File: src/rtl/jtag_host_driver.sv
// Command-driven JTAG master: turns RESET/IDLE/SHIFT_IR/SHIFT_DR commands into
// TCK/TMS/TDI/TRST slot sequences and returns the captured TDO bits.
module jtag_host_driver #(
    parameter int unsigned CLK_DIV = 2
) (
    input  logic        sys_clk,
    input  logic        rst_n,
    input  logic        cmd_valid,
    output logic        cmd_ready,
    input  logic [2:0]  cmd_op,
    input  logic [4:0]  cmd_len,
    input  logic [31:0] cmd_data,
    output logic        rsp_valid,
    output logic [31:0] rsp_data,
    output logic        busy,
    output logic        tck,
    output logic        tms,
    output logic        tdi,
    output logic        trst,
    input  logic        tdo
);

    typedef enum logic [2:0] {
        ST_READY,
        ST_TRST,
        ST_PRE,
        ST_SHIFT,
        ST_POST,
        ST_DONE
    } state_t;

    localparam logic [2:0] OP_RESET = 3'd0;
    localparam logic [2:0] OP_IDLE  = 3'd1;
    localparam logic [2:0] OP_IR    = 3'd2;
    localparam logic [2:0] OP_DR    = 3'd3;

    localparam logic [8:0] HALF_M1 = 9'(CLK_DIV - 1);
    localparam logic [8:0] FULL_M1 = 9'(2 * CLK_DIV - 1);

    state_t      state_q, state_d;
    logic [4:0]  idx_q, idx_d;
    logic [8:0]  cnt_q, cnt_d;
    logic [2:0]  op_q, op_d;
    logic [4:0]  len_q, len_d;
    logic [31:0] data_q, data_d;
    logic [31:0] cap_q, cap_d;
    logic [31:0] rsp_q, rsp_d;
    logic        tck_q, tck_d;
    logic        tms_q, tms_d;
    logic        tdi_q, tdi_d;
    logic        trst_q, trst_d;
    logic        live_q;
    logic        accept;
    logic        slot_start;
    logic        shift_op_q;

    // Index of the final slot spent in a given state.
    function automatic logic [4:0] last_idx(state_t st, logic [2:0] op, logic [4:0] len);
        case (st)
            ST_TRST:  return 5'd1;
            ST_PRE:   return (op == OP_DR) ? 5'd2 : 5'd3;
            ST_SHIFT: return len;
            default:  return 5'd1;
        endcase
    endfunction

    function automatic logic slot_tms(state_t st, logic [4:0] idx, logic [2:0] op, logic [4:0] len);
        case (st)
            ST_TRST:  return 1'b1;
            ST_PRE: begin
                if (op == OP_IR)
                    return idx < 5'd2;
                else if (op == OP_DR)
                    return idx == 5'd0;
                else
                    return 1'b1;
            end
            ST_SHIFT: return (op != OP_IDLE) && (idx == len);
            ST_POST:  return idx == 5'd0;
            default:  return 1'b1;
        endcase
    endfunction

    assign cmd_ready  = live_q && (state_q == ST_READY || state_q == ST_DONE);
    assign accept     = cmd_valid && cmd_ready;
    assign shift_op_q = (op_q == OP_IR) || (op_q == OP_DR);

    always_comb begin
        state_d    = state_q;
        idx_d      = idx_q;
        cnt_d      = cnt_q;
        op_d       = op_q;
        len_d      = len_q;
        data_d     = data_q;
        cap_d      = cap_q;
        rsp_d      = rsp_q;
        tck_d      = tck_q;
        tms_d      = tms_q;
        tdi_d      = tdi_q;
        slot_start = 1'b0;

        case (state_q)
            ST_READY, ST_DONE: begin
                state_d = ST_READY;
                if (accept) begin
                    op_d   = cmd_op;
                    len_d  = cmd_len;
                    data_d = cmd_data;
                    cap_d  = '0;
                    idx_d  = '0;
                    case (cmd_op)
                        OP_RESET: begin
                            state_d    = ST_TRST;
                            slot_start = 1'b1;
                        end
                        OP_IDLE: begin
                            state_d    = ST_SHIFT;
                            slot_start = 1'b1;
                        end
                        OP_IR, OP_DR: begin
                            state_d    = ST_PRE;
                            slot_start = 1'b1;
                        end
                        // Invalid ops park in PRE for one cycle without driving any slot.
                        default: state_d = ST_PRE;
                    endcase
                end
            end
            default: begin
                if (state_q == ST_PRE && op_q[2]) begin
                    state_d = ST_DONE;
                    rsp_d   = cap_q;
                end else if (cnt_q == FULL_M1) begin
                    if (idx_q == last_idx(state_q, op_q, len_q)) begin
                        idx_d = '0;
                        case (state_q)
                            ST_TRST:  state_d = ST_PRE;
                            ST_PRE:   state_d = (op_q == OP_RESET) ? ST_POST : ST_SHIFT;
                            ST_SHIFT: state_d = (op_q == OP_IDLE) ? ST_DONE : ST_POST;
                            default:  state_d = ST_DONE;
                        endcase
                    end else begin
                        idx_d = idx_q + 5'd1;
                    end
                    if (state_d == ST_DONE) begin
                        tck_d = 1'b0;
                        rsp_d = cap_q;
                    end else begin
                        slot_start = 1'b1;
                    end
                end else begin
                    cnt_d = cnt_q + 9'd1;
                    if (cnt_q == HALF_M1 && state_q != ST_TRST) begin
                        tck_d = 1'b1;
                        if (state_q == ST_SHIFT && shift_op_q)
                            cap_d[idx_q] = tdo;
                    end
                end
            end
        endcase

        if (slot_start) begin
            cnt_d = '0;
            tck_d = 1'b0;
            tms_d = slot_tms(state_d, idx_d, op_d, len_d);
            tdi_d = (state_d == ST_SHIFT && (op_d == OP_IR || op_d == OP_DR)) ? data_d[idx_d] : 1'b0;
        end

        trst_d = (state_d != ST_TRST);
    end

    always_ff @(posedge sys_clk) begin
        if (!rst_n) begin
            state_q <= ST_READY;
            idx_q   <= '0;
            cnt_q   <= '0;
            op_q    <= '0;
            len_q   <= '0;
            data_q  <= '0;
            cap_q   <= '0;
            rsp_q   <= '0;
            tck_q   <= 1'b0;
            tms_q   <= 1'b1;
            tdi_q   <= 1'b0;
            trst_q  <= 1'b0;
            live_q  <= 1'b0;
        end else begin
            state_q <= state_d;
            idx_q   <= idx_d;
            cnt_q   <= cnt_d;
            op_q    <= op_d;
            len_q   <= len_d;
            data_q  <= data_d;
            cap_q   <= cap_d;
            rsp_q   <= rsp_d;
            tck_q   <= tck_d;
            tms_q   <= tms_d;
            tdi_q   <= tdi_d;
            trst_q  <= trst_d;
            live_q  <= 1'b1;
        end
    end

    assign rsp_valid = (state_q == ST_DONE);
    assign rsp_data  = rsp_q;
    assign busy      = (state_q != ST_READY) && (state_q != ST_DONE);
    assign tck       = tck_q;
    assign tms       = tms_q;
    assign tdi       = tdi_q;
    assign trst      = trst_q;

endmodule

File: config.mk
export PLATFORM = ihp-sg13g2
export DESIGN_NAME = jtag_host_driver
export DESIGN_NICKNAME = d
export VERILOG_FILES = /design/src/rtl/jtag_host_driver.sv
export SDC_FILE = /design/constraint.sdc
export NUM_CORES = 1
export LEC_CHECK = 0
export ABC_AREA = 1
export CAP_MARGIN = 30
export CORE_UTILIZATION = 50
export CTS_CLUSTER_DIAMETER = 200
export DETAILED_ROUTE_END_ITERATION = 16
export DONT_BUFFER_PORTS = 1
export GPL_TIMING_DRIVEN = 0
export MAX_ROUTING_LAYER = Metal4
export PLACE_DENSITY = 0.76
export SYNTH_ARGS = -nofsm -noshare
export SYNTH_HDL_FRONTEND = slang
export SYNTH_SLANG_ARGS = --single-unit
File: constraint.sdc
create_clock -name sys_clk -period 4 [get_ports sys_clk]
set_clock_uncertainty 0.2 [all_clocks]
set_input_delay 0.4 -clock sys_clk [delete_from_list [all_inputs] [get_ports sys_clk]]
set_output_delay 0.4 -clock sys_clk [all_outputs]
set_load 0.03 [all_outputs]
-- Yosys cells after proc, flatten, opt, wreduce, memory -nomap -nowiden
Index checks and enable logic that the tools add are counted.
- add/sub/neg operators: 2
- $lt $le $gt $ge: 4
- equality and inequality tests: 28
- mux-type cells: 56
- bitwise gates (word level): 4
- reductions and logical operators: 29
- operators by type and width (cell ; count):
    $mux 32 ; 11
    $mux 5 ; 10
    $bwmux 32 ; 1
    $eq 3x2->1 const B ; 10
    $mux 3 ; 10
    $mux 1 ; 17
    $lt 5x6->1 const B ; 2
    $eq 5x5->1 ; 2
    $pmux 5 s2 ; 1
    $reduce_bool 2->1 ; 5
    $add 9x1->9 const B ; 1
    $eq 3x1->1 const B ; 3
    $eq 3x3->1 const B ; 3
    $eq 9x1->1 const B ; 1
    $eq 9x2->1 const B ; 1
    $logic_and 1x1->1 ; 9
    $logic_not 3->1 ; 3
    $ne 3x1->1 const B ; 3
    $pmux 3 s3 ; 1
    $ne 2x1->1 const B ; 3
    $reduce_and 3->1 ; 2
    $add 5x1->5 const B ; 1
    $bmux 1 s5 ; 1
    $demux 1 s5 ; 1
    15 further kinds ; 21
- register bits after elaboration: 126
- output and inout port bits: 39
- logic and storage cells: 136

-- Depth between registers and ports, before layout
Gate-level depths: netlist of the first run.
- word-level depth: 17
- gate-level depth with buffers: 21
- depth with buffers taken out: 21

-- Least setup slack after synthesis of the first run
Ideal clock, no wire load.
- path type: flip-flop to flip-flop
- from: reg state_q[2]
- to: reg tms_q (netlist: tms)
- library setup time: 0.118 ns
- arrival time: 1.676 ns
- data required time: 3.682 ns
- path slack: 2.005 ns
- stages on the path, launching flop included: 17
- path buffers: 5
- period minus slack after synthesis: 1.995 ns
- cell sequence: dfrbpq_1 > buf_8 > nand3_1 > inv_1 > a21oi_1 > buf_4 > nor3_2 > buf_4 > buf_2 > buf_1 > nand2b_1 > o21ai_1 > xnor2_1 > nor3_1 > nand4_1 > nor2b_2 > nor2_2
- elaborated cells on any way between the ends: 52
- RTL lines (item ; line ; RTL):
    start, declared ; 40 ; state_t state_q, state_d;
    start signal, assigned ; 188 ; state_q <= state_d;
    $eq 3x3->1 (*) ; n/a ;
    named net rsp_valid ; 13 ; output logic rsp_valid,
    parallel branches: the longest is 9 deep, another holds $lt 5x2->1 ; n/a ;
    end signal, assigned ; 197 ; tms_q <= tms_d;
    end, declared ; 49 ; logic tms_q, tms_d;
Mark *: on every way through the listed nets, which the timed path passes. The select of a mux whose other input is x is not followed.
A chain may end at the register's enable or synchronous reset.

-- Worst setup path in the final report of the first run
Ends and elaborated chain as after synthesis.

==> metrics.yaml, run 1 <==
end_kind: "flop"
synthDistinctLibCells: 28
cp.arrival_ns: 2.82
final_util_pct: 62.44
drt_iter0_drc: 364
io_buffers: 0
htreeDepth: 5
top_level_ports: 83
ant_nets: 0
required_ns: 4.04
dp_hpwl_mm: 19.01
worstSetupPathType: "flop to flop"
via_count: 6003
avgSynthCellArea_um2: 14.49
path_clk_slew_ns: 0.02
ir_worst_vdd_uv: 2408
fmax_mhz: 360.0
hold_viol: 0
synth_top_area_share_pct: 49.82
drv_fanout: 1
status: "complete, but fails checks"
hp-class: "input pin to flop"
postCtsSetupRepairBufs: 0
hold_path_depth: 3
p_sw_w: 0.0005992
metal2Wirelength_mm: 12.83
slew_headroom_pct: 87.99
wl_per_cell_um: 22.64
clk_latency_ns: 0.36
die_y_um: 192.4
die_area_um2: 37020
rr_startpoint: "state_q[2]"
core_um2: 24330
antenna_found_initial: 0
power_frac_comb_pct: 5.0
final_common_cell: "nor2_1"
violations: "max-fanout violations"
synth-warning-count: 1
grt_overflow: 0
worstHoldEndpoint: "data_q[13]"
cts_root_buffer: "buf_8"
grt_pass1_vias: 6115
synthCells: 855
slew_violations: 0
metal3_length_mm: 10.72
worstPathMaxFanout: 8
area_delta_synth_final_pct: 22.61
remaining_drc_errors: 0
pwr-share-seq_pct: 48.9
swShare_pct: 16.69
stdcell_count: 1082
tightest_slew_ns: 0.3010
track_usage_pct: 12.63
start_util_pct: 50.93
tap_cells: 0
rsz0062_at_grt: "false"
rr_endpoint: "tms"
setup.worst_path.start_class: "flop"
dp_cells: 1030
leakage_nw: 663.9
first_pass_iters: 5
hp-start: "cmd_data[13]"
final_nets: 1126
tns_ns: 0
gp_congestion: 0.6171
clock_tree.buffer_depth: 3
drt_wl_total_mm: 24.50
finalCritPeriodShare_pct: 69.45
post_cts_resize_count: 0
numCtsBuffers: 49
r2r_slack_ns: 1.22
internal_power_w: 0.002990
rows: 41
syn_area_um2: 12390
synth-seq-area-share_pct: 49.82
synth_area_leader_cell: "dfrbpq_1"
synthTopCellsByArea: "dfrbpq_1, nor2_1, o21ai_1, nand2_1, a21oi_1"
min_period_ns: 2.778
antenna_cells: 0
p_per_area_nw_per_um2: 236.4
max_cap_violations: 0
hold-worst-slack_ns: 0.03825
wl_metal4_um: 952
reg2reg_depth: 18
grt_max_degree: 17
ys_seq_elements: 126
clockPowerShare_pct: 46.0
cts.sinks: 126
grt_pass1_wl_mm: 39.00
avgViaCountPerCell: 5.548
drive_gt1_share_pct: 10.35
setup_violations: 0
die_w_um: 192.4
cts_tree: "built"
final_cell_mix: "nor2_1, dfrbpq_1, tiehi, o21ai_1, nand2_1"
==> synth_stat cells <==
library cell,count
a21oi_1,74
a21oi_2,2
a22oi_1,4
and2_1,2
and3_1,2
buf_1,28
buf_2,9
buf_4,7
buf_8,7
dfrbpq_1,126
inv_1,72
inv_2,6
nand2_1,100
nand2_2,10
nand2b_1,40
nand3_1,72
nand3b_1,4
nand4_1,5
nor2_1,138
nor2_2,9
nor2b_2,1
nor3_1,5
nor3_2,12
nor4_1,1
o21ai_1,110
tiehi,1
xnor2_1,6
xor2_1,2
==> how the worst max path moves through the flow <==
stage	start	to	slack [ns]	cells past startpoint
final	state_q[2]	tms	1.22	18
after detailed placement	state_q[2]	tms	1.25	18
after floorplan	state_q[2]	tms	2.01	16
after global placement	state_q[2]	tms	1.62	16
after CTS	state_q[2]	tms	1.22	18
after global routing	state_q[1]	tms	1.02	18
==> metal layers <==
layer   GRT usage, %  vias to the layer above  part of all wire [%]
Metal4       0.01205                        0                   3.9
Metal3         14.16                      179                    44
Metal5             -                        -                     0
Metal2         23.28                     2605                    52
Metal1             -                     3219                     -
==> power by group through the flow <==
stage	combinational [W]	sequential, W	clock, W
3_3_place_gp	0.000163	0.00177	0
4_1_cts	0.000177	0.00176	0.00167
3_5_place_dp	0.000175	0.00177	0
5_1_grt	0.000205	0.00176	0.00173
2_1_floorplan	0.000130	0.00177	0
6_report	0.000180	0.00176	0.00165
==> cells by family (layout without fill, tap and decap cells) <==
family | after synthesis | in the layout | share of synthesized area [%]
flip-flops | 126 | 126 | 49.82
AO/OA/AOI/OAI | 190 | 190 | 14.06
buffers and inverters | 129 | 231 | 7.967
other | 1 | 126 | 0.05858
XOR/XNOR | 8 | 8 | 0.9373
AND/OR/NAND/NOR | 401 | 401 | 27.15
==> worst max-delay path: stages, from the launching register on <==
cell	delay, ns
dfrbpq_1	0.18
buf_8	0.08
nand3_1	0.07
inv_1	0.15
a21oi_1	0.07
buf_4	0.09
nor3_2	0.07
buf_4	0.11
buf_1	0.18
buf_2	0.15
buf_1	0.21
buf_4	0.17
buf_1	0.18
a21oi_1	0.16
xnor2_1	0.14
nor3_1	0.13
nand4_1	0.14
nor2b_2	0.12
nor2_2	0.05
==> stage by stage <==
stage,power [W],worst slack [ns],area (um2)
finish,0.003590,1.222,15190
global route,0.003690,1.023,15190
CTS,0.003603,1.219,15190
detailed placement,0.001945,1.252,13660
global placement,0.001932,1.619,13300
floorplan,0.001897,2.005,13300
==> sequential cells by signal, indices dropped and copies added (netlist names) <==
name / flops
cap_q: 32
data_q: 32
rsp_data: 32
cnt_q: 9
idx_q: 5
len_q: 5
op_q: 3
state_q: 3
live_q: 1
tck: 1
tdi: 1
tms: 1
trst: 1
==> repair_timing <==
item | 4_1_cts | 5_1_grt
hold buffers | 1 | 0
endpoints found under the setup margin | 0 | 0
endpoints found under the hold margin | 1 | 0
==> final cells by class <==
cell class                      count  area, um2
Inverter                           78      435.5
Fill cell                        1237       9136
Timing Repair Buffer               51      379.2
Buffer                             51      551.6
Sequential cell                   126       6173
Multi-Input combinational cell    599       5222
Tie cell                          126      914.5
Clock inverter                      2      10.89
Clock buffer                       49       1504
No activity file was read; power rests on OpenSTA's default activity.
==> run 2, diff against run 1 <==
- clock period: 4 -> 2.8 ns (I/O delays scaled with it)
==> run 2 against run 1 <==
  * The run still ends with max-fanout violations unresolved
  * Global-route usage increased by 0.28 points
  * Hold slack worse by 0.0018 ns
  * Worst setup slack got worse by 1.0 ns
  * Non-clock buffer count is 41 higher
  * Cell count grew 3.8%
  * Die area is the same
  * Wire length up 2.9%
  * Total power increased by 44%
  * Via count rose by 3.6%
  * Sequential share of layout area down 1.7 points
  * Core utilization increased by 2.8 points
  * Critical path depth is 2 higher
  * Largest cell class unchanged
  * Largest power group unchanged
==> metrics.yaml, run 2 (same netlist as run 1, synthesis figures left out) <==
crit_top_cell: "nand3_1"
final_nets: 1167  # was 1126
status: "complete, but fails checks"  # unchanged
cts.sinks: 126  # unchanged
cts_tree: "built"  # unchanged
cp.arrival_ns: 2.64  # was 2.82 ns
fmax_mhz: 385.2  # was 360.0 MHz
numCtsBuffers: 49  # unchanged
cp_slowest_cell: "buf_1"  # unchanged
wl_per_cell_um: 22.45  # was 22.64 um
setup.worst_path.start_class: "flop"  # unchanged
leakage_nw: 635.9  # was 663.9 nW
swShare_pct: 16.79  # was 16.69%
max_cap_violations: 0  # unchanged
die_area_um2: 37020  # unchanged
grt_max_degree: 17  # unchanged
dp_cells: 1030  # unchanged
cpPeakStageDelay_ns: 0.21  # about the same
dp_hpwl_mm: 19.01  # unchanged
min_period_ns: 2.596  # was 2.778 ns
critical_path_buf_inv_count: 9  # unchanged
ir_worst_vdd_uv: 4416  # was 2408 uV
first_pass_iters: 5  # unchanged
drive_gt1_share_pct: 10.33  # was 10.35%
tap_cells: 0  # unchanged
path_clk_slew_ns: 0.02  # about the same
die_w_um: 192.4  # unchanged
clock_tree.buffer_depth: 3  # unchanged
antenna_cells: 0  # unchanged
slew_violations: 0  # unchanged
rr_startpoint: "state_q[2]"  # unchanged
finalCritPeriodShare_pct: 92.72  # was 69.45%
avgViaCountPerCell: 5.536  # was 5.548
slew_headroom_pct: 86.66  # was 87.99%
startpoint: "state_q[2]"  # unchanged
clk_latency_ns: 0.36  # about the same
worstSetupPathType: "flop to flop"  # unchanged
path_cells: "buf_8, nand3_1, inv_2, a21oi_1, buf_4, nor3_2, buf_4, buf_1, buf_2, buf_2, buf_1, buf_1, o21ai_1, nand2_1, nand3_1, nand3_1, nand3_1, nand3_1, nand3_1, nand2_1"  # was buf_8, nand3_1, inv_1, a21oi_1, buf_4, nor3_2, buf_4, buf_1, buf_2, buf_1, buf_4, buf_1, a21oi_1, xnor2_1, nor3_1, nand4_1, nor2b_2, nor2_2
p_per_area_nw_per_um2: 326.0  # was 236.4 nW/um2
cts_root_buffer: "buf_8"  # unchanged
tns_ns: 0  # unchanged
die_y_um: 192.4  # unchanged
postCtsSetupRepairBufs: 0  # unchanged
antenna_found_initial: 0  # unchanged
violations: "max-fanout violations"  # unchanged
htreeDepth: 5  # unchanged
worstPathMaxFanout: 8  # unchanged
grt_overflow: 0  # unchanged
drv_fanout: 1  # unchanged
grt_pass1_wl_mm: 40.10  # was 39.00 mm
end_kind: "flop"  # unchanged
cp_top_family: "buffers and inverters"  # unchanged
grt_pass1_vias: 6315  # was 6115
clockPowerShare_pct: 45.7  # was 46.0%
hold_viol: 0  # unchanged
via_count: 6217  # was 6003
area_delta_synth_final_pct: 28.08  # was 22.61%
required_ns: 2.84  # was 4.04 ns
stdcell_count: 1123  # was 1082
track_usage_pct: 12.91  # was 12.63%
gp_congestion: 0.6171  # unchanged
drt_iter0_drc: 393  # was 364
final_common_cell: "nor2_1"  # unchanged
remaining_drc_errors: 0  # unchanged
hp-start: "cmd_op[1]"  # was cmd_data[13]
rows: 41  # unchanged
start_util_pct: 50.93  # unchanged
hp-class: "input pin to flop"  # unchanged
top_level_ports: 83  # unchanged
tightest_slew_ns: 0.3345  # was 0.3010 ns
core_um2: 24330  # unchanged
ant_nets: 0  # unchanged
io_buffers: 0  # unchanged
final_cell_mix: "nor2_1, dfrbpq_1, tiehi, o21ai_1, nand2_1"  # unchanged
pwr-share-seq_pct: 48.5  # was 48.9%
p_sw_w: 0.0008685  # was 0.0005992 W
internal_power_w: 0.004303  # was 0.002990 W
drt_wl_total_mm: 25.21  # was 24.50 mm
setup_violations: 0  # unchanged
rsz0062_at_grt: "false"  # unchanged
power_frac_comb_pct: 5.7  # was 5.0%
## run 2: final timing paths
path           endpoint  slack [ns]  cells past startpoint
min          state_q[0]        0.04                      4
max reg2reg         tdi        0.20                     20
min reg2reg   cap_q[11]        0.11                      2
max                 tdi        0.20                     20
## run 2: per-stage QoR
stage / setup WS [ns] / utilization [%] / hold WS, ns / instance area, um2 / total power (W)
after floorplan: 0.8055 / - / 0.07891 / 13300 / 0.002710
after global placement: 0.4190 / 54.66 / 0.09856 / 13300 / 0.002759
after detailed placement: 0.05247 / 56.15 / 0.09943 / 13660 / 0.002779
after CTS: 0.01875 / 65.20 / 0.007930 / 15860 / 0.005183
after global routing: 0.002582 / 65.23 / 0.05083 / 15870 / 0.005311
final: 0.2039 / 65.23 / 0.03641 / 15870 / 0.005172
## run 2: repair_timing
item / CTS / global route
endpoints found under the hold margin: 43 / 0
hold buffers: 42 / 0
resized for setup: 0 / 4
setup endpoints to repair: 0 / 27
## run 2: layout make-up
| cell class | instances | area (um2) |
|---|---|---|
| repair buffers | 92 | 1054 |
| clock buffers | 49 | 1504 |
| tie cells | 126 | 914.5 |
| flip-flops and latches | 126 | 6173 |
| inverters | 78 | 437.3 |
| fillers | 1192 | 8459 |
| clock inverters | 2 | 10.89 |
| multi-input cells | 599 | 5222 |
| plain buffers | 51 | 551.6 |
## run 2: worst register-to-register path: stages, from the launching register on
cell and delay, ns:
dfrbpq_1 0.18, buf_8 0.08, nand3_1 0.09, inv_2 0.10, a21oi_1 0.06, buf_4 0.09, nor3_2 0.07, buf_4 0.11
buf_1 0.17, buf_2 0.15, buf_2 0.15, buf_1 0.14, buf_1 0.21, o21ai_1 0.15, nand2_1 0.08, nand3_1 0.07
nand3_1 0.05, nand3_1 0.09, nand3_1 0.07, nand3_1 0.11, nand2_1 0.05
## run 2: routing by layer
layer	wire (um)	track usage [%]	up-vias
Metal1	-	-	3301
Metal2	13530	24.11	2743
Metal3	10810	14.21	173
Metal4	873	0.04822	0
Metal5	0	-	-
## run 2: power groups by stage
stage | Clock (W) | Combinational (W) | Sequential (W)
finish | 0.00236 | 0.000297 | 0.00251
global route | 0.00247 | 0.000331 | 0.00251
CTS | 0.00238 | 0.000289 | 0.00251
global placement | 0 | 0.000232 | 0.00253
floorplan | 0 | 0.000186 | 0.00252
detailed placement | 0 | 0.000250 | 0.00253
==> run 3, diff against run 2 <==
- PLACE_DENSITY: 0.76 -> 0.78
==> run 3 against run 2 <==
  * The run still ends with max-fanout violations unresolved
  * Register-to-register slack barely moved
  * Sequential share of layout area barely moved
  * Die area did not move
  * Hold slack improved by 0.0031 ns
  * Combinational power rose by 1%
  * Via count rose by 3.1%
  * Clock power barely moved
  * Non-clock buffer count did not move
  * Fmax fell by 0.55%
  * Worst setup slack got worse by 0.014 ns
  * Total power barely moved
  * First-iteration DRC count rose by 15%
  * Largest cell class unchanged
  * Highest routed layer unchanged
==> metrics.yaml, run 3 (same netlist as run 1, synthesis figures left out) <==
required_ns: 2.85  # was 2.84 ns
drt_wl_total_mm: 26.15  # was 25.21 mm
rr_startpoint: "state_q[2]"  # unchanged
reg2reg_depth: 18  # was 20
drive_gt1_share_pct: 10.51  # was 10.33%
r2r_slack_ns: 0.19  # was 0.20 ns
critPathCapture: "tms"  # was tdi
clock_tree.buffer_depth: 3  # unchanged
cp.depth: 18  # was 20
cp.arrival_ns: 2.66  # was 2.64 ns
ir_worst_vdd_uv: 18380  # was 4416 uV
rows: 41  # unchanged
cp_top_family: "buffers and inverters"  # unchanged
design_area_um2: 15870  # about the same
cts.sinks: 126  # unchanged
die_y_um: 192.4  # unchanged
setup_violations: 0  # unchanged
path_cells: "buf_8, nand3_1, inv_2, a21oi_1, buf_4, nor3_2, buf_4, buf_2, buf_2, buf_2, buf_4, buf_1, a21oi_1, xnor2_1, nor3_1, nand4_1, nor2b_2, nor2_2"  # was buf_8, nand3_1, inv_2, a21oi_1, buf_4, nor3_2, buf_4, buf_1, buf_2, buf_2, buf_1, buf_1, o21ai_1, nand2_1, nand3_1, nand3_1, nand3_1, nand3_1, nand3_1, nand2_1
startpoint: "state_q[2]"  # unchanged
cp_slowest_cell: "dfrbpq_1"  # was buf_1
grt_max_degree: 17  # unchanged
p_per_area_nw_per_um2: 325.9  # was 326.0 nW/um2
max_cap_violations: 0  # unchanged
drv_fanout: 1  # unchanged
numCtsBuffers: 49  # unchanged
core_um2: 24330  # unchanged
hold_viol: 0  # unchanged
postCtsSetupRepairBufs: 0  # unchanged
via_count: 6410  # was 6217
final_cell_mix: "nor2_1, dfrbpq_1, tiehi, o21ai_1, nand2_1"  # unchanged
first_pass_iters: 5  # unchanged
leakage_nw: 634.9  # was 635.9 nW
cts_tree: "built"  # unchanged
drt_iter0_drc: 451  # was 393
track_usage_pct: 13.50  # was 12.91%
grt_pass1_wl_mm: 41.88  # was 40.10 mm
design_power_total_w: 0.005173  # was 0.005172 W
grt_overflow: 0  # unchanged
violations: "max-fanout violations"  # unchanged
grt_pass1_vias: 6462  # was 6315
cts_root_buffer: "buf_8"  # unchanged
critical_path_buf_inv_count: 9  # unchanged
hp-class: "input pin to flop"  # unchanged
antenna_cells: 0  # unchanged
wl_per_cell_um: 23.29  # was 22.45 um
rr_endpoint: "tms"  # was tdi
slew_violations: 0  # unchanged
area_delta_synth_final_pct: 28.12  # was 28.08%
remaining_drc_errors: 0  # unchanged
status: "complete, but fails checks"  # unchanged
ant_nets: 0  # unchanged
dp_hpwl_mm: 19.62  # was 19.01 mm
rsz0062_at_grt: "false"  # unchanged
min_period_ns: 2.610  # was 2.596 ns
finalCritPeriodShare_pct: 93.23  # was 92.72%
die_w_um: 192.4  # unchanged
top_level_ports: 83  # unchanged
tightest_slew_ns: 0.3306  # was 0.3345 ns
fmax_mhz: 383.1  # was 385.2 MHz
worstSetupPathType: "flop to flop"  # unchanged
fill_cells: 1199  # was 1192
antenna_found_initial: 0  # unchanged
worstPathMaxFanout: 8  # unchanged
start_util_pct: 50.93  # unchanged
tap_cells: 0  # unchanged
htreeDepth: 5  # unchanged
io_buffers: 0  # unchanged
final_nets: 1167  # unchanged
place_area_um2: 13660  # unchanged
setup.worst_path.start_class: "flop"  # unchanged
slew_headroom_pct: 86.81  # was 86.66%
path_clk_slew_ns: 0.02  # about the same
cpPeakStageDelay_ns: 0.18  # was 0.21 ns
clk_latency_ns: 0.37  # was 0.36 ns
hold_path_depth: 4  # unchanged
die_area_um2: 37020  # unchanged
gp_congestion: 0.6334  # was 0.6171
avgViaCountPerCell: 5.708  # was 5.536
final_common_cell: "nor2_1"  # unchanged
end_kind: "flop"  # unchanged
-- run 3: cell count changes in the layout (fill, tap and decap cells not counted) --
cell     before  now
buf_1        75   74
buf_2        12   13
nand2_1     100   99
nand2_2      10   11
-- run 3: per-stage QoR --
| step | worst slack [ns] | setup TNS [ns] | util (%) | hold slack [ns] | std cells |
|---|---|---|---|---|---|
| floorplan | 0.8055 | 0 | - | 0.07891 | 980 |
| global placement | 0.3400 | 0 | 54.66 | 0.09904 | 980 |
| detailed placement | -0.03879 | -0.03879 | 56.15 | 0.1017 | 1030 |
| CTS | 0.02583 | 0 | 65.20 | 0.02411 | 1123 |
| global route | 0.001271 | 0 | 65.25 | 0.02589 | 1123 |
| finish | 0.1895 | 0 | 65.25 | 0.03954 | 1123 |
-- run 3: area by class of cell --
class                   count  area (um2)  area share (%)
plain buffers              51       551.6           3.475
clock buffers              49        1504           9.476
clock inverters             2       10.89         0.06859
inverters                  78       437.3           2.755
multi-input cells         599        5225           32.92
flip-flops and latches    126        6173           38.89
tie cells                 126       914.5           5.761
repair buffers             92        1056           6.653
-- run 3: per-layer routing --
layer	routed length [um]	track usage, %	vias up
Metal2	14020	25.04	2879
Metal4	1275	0.3857	0
Metal1	-	-	3307
Metal3	10850	14.74	224
Metal5	0	-	-
-- run 3: worst min path at each step --
stage / endpoint / slack [ns] / startpoint
2_1_floorplan: cnt_q[7] / 0.08 / cnt_q[7]
3_3_place_gp: cnt_q[7] / 0.1 / cnt_q[7]
3_5_place_dp: cap_q[4] / 0.10 / cap_q[4]
4_1_cts: state_q[0] / 0.02 / cmd_op[1]
5_1_grt: state_q[0] / 0.03 / cmd_op[1]
6_report: state_q[0] / 0.04 / cmd_op[1]
-- run 3: repair_timing --
action                                  4_1_cts  5_1_grt
hold buffers                                 42        0
endpoints found under the setup margin        1       53
pin swaps                                     0        0
endpoints found under the hold margin        43        0
resized for setup                             1        5
-- run 3: tightest hold or removal path, delay by kind of cell --
| kind | cells | cell delay [ns] |
|---|---|---|
| and+or+nand+nor | 4 | 0.29 |
-- run 3: power breakdown --
group	total, W	switching (W)	internal (W)
Sequential	0.00251	0.0000144	0.00250
Clock	0.00236	0.000669	0.00169
Combinational	0.000301	0.000186	0.000115
Total	0.00517	0.000869	0.00430
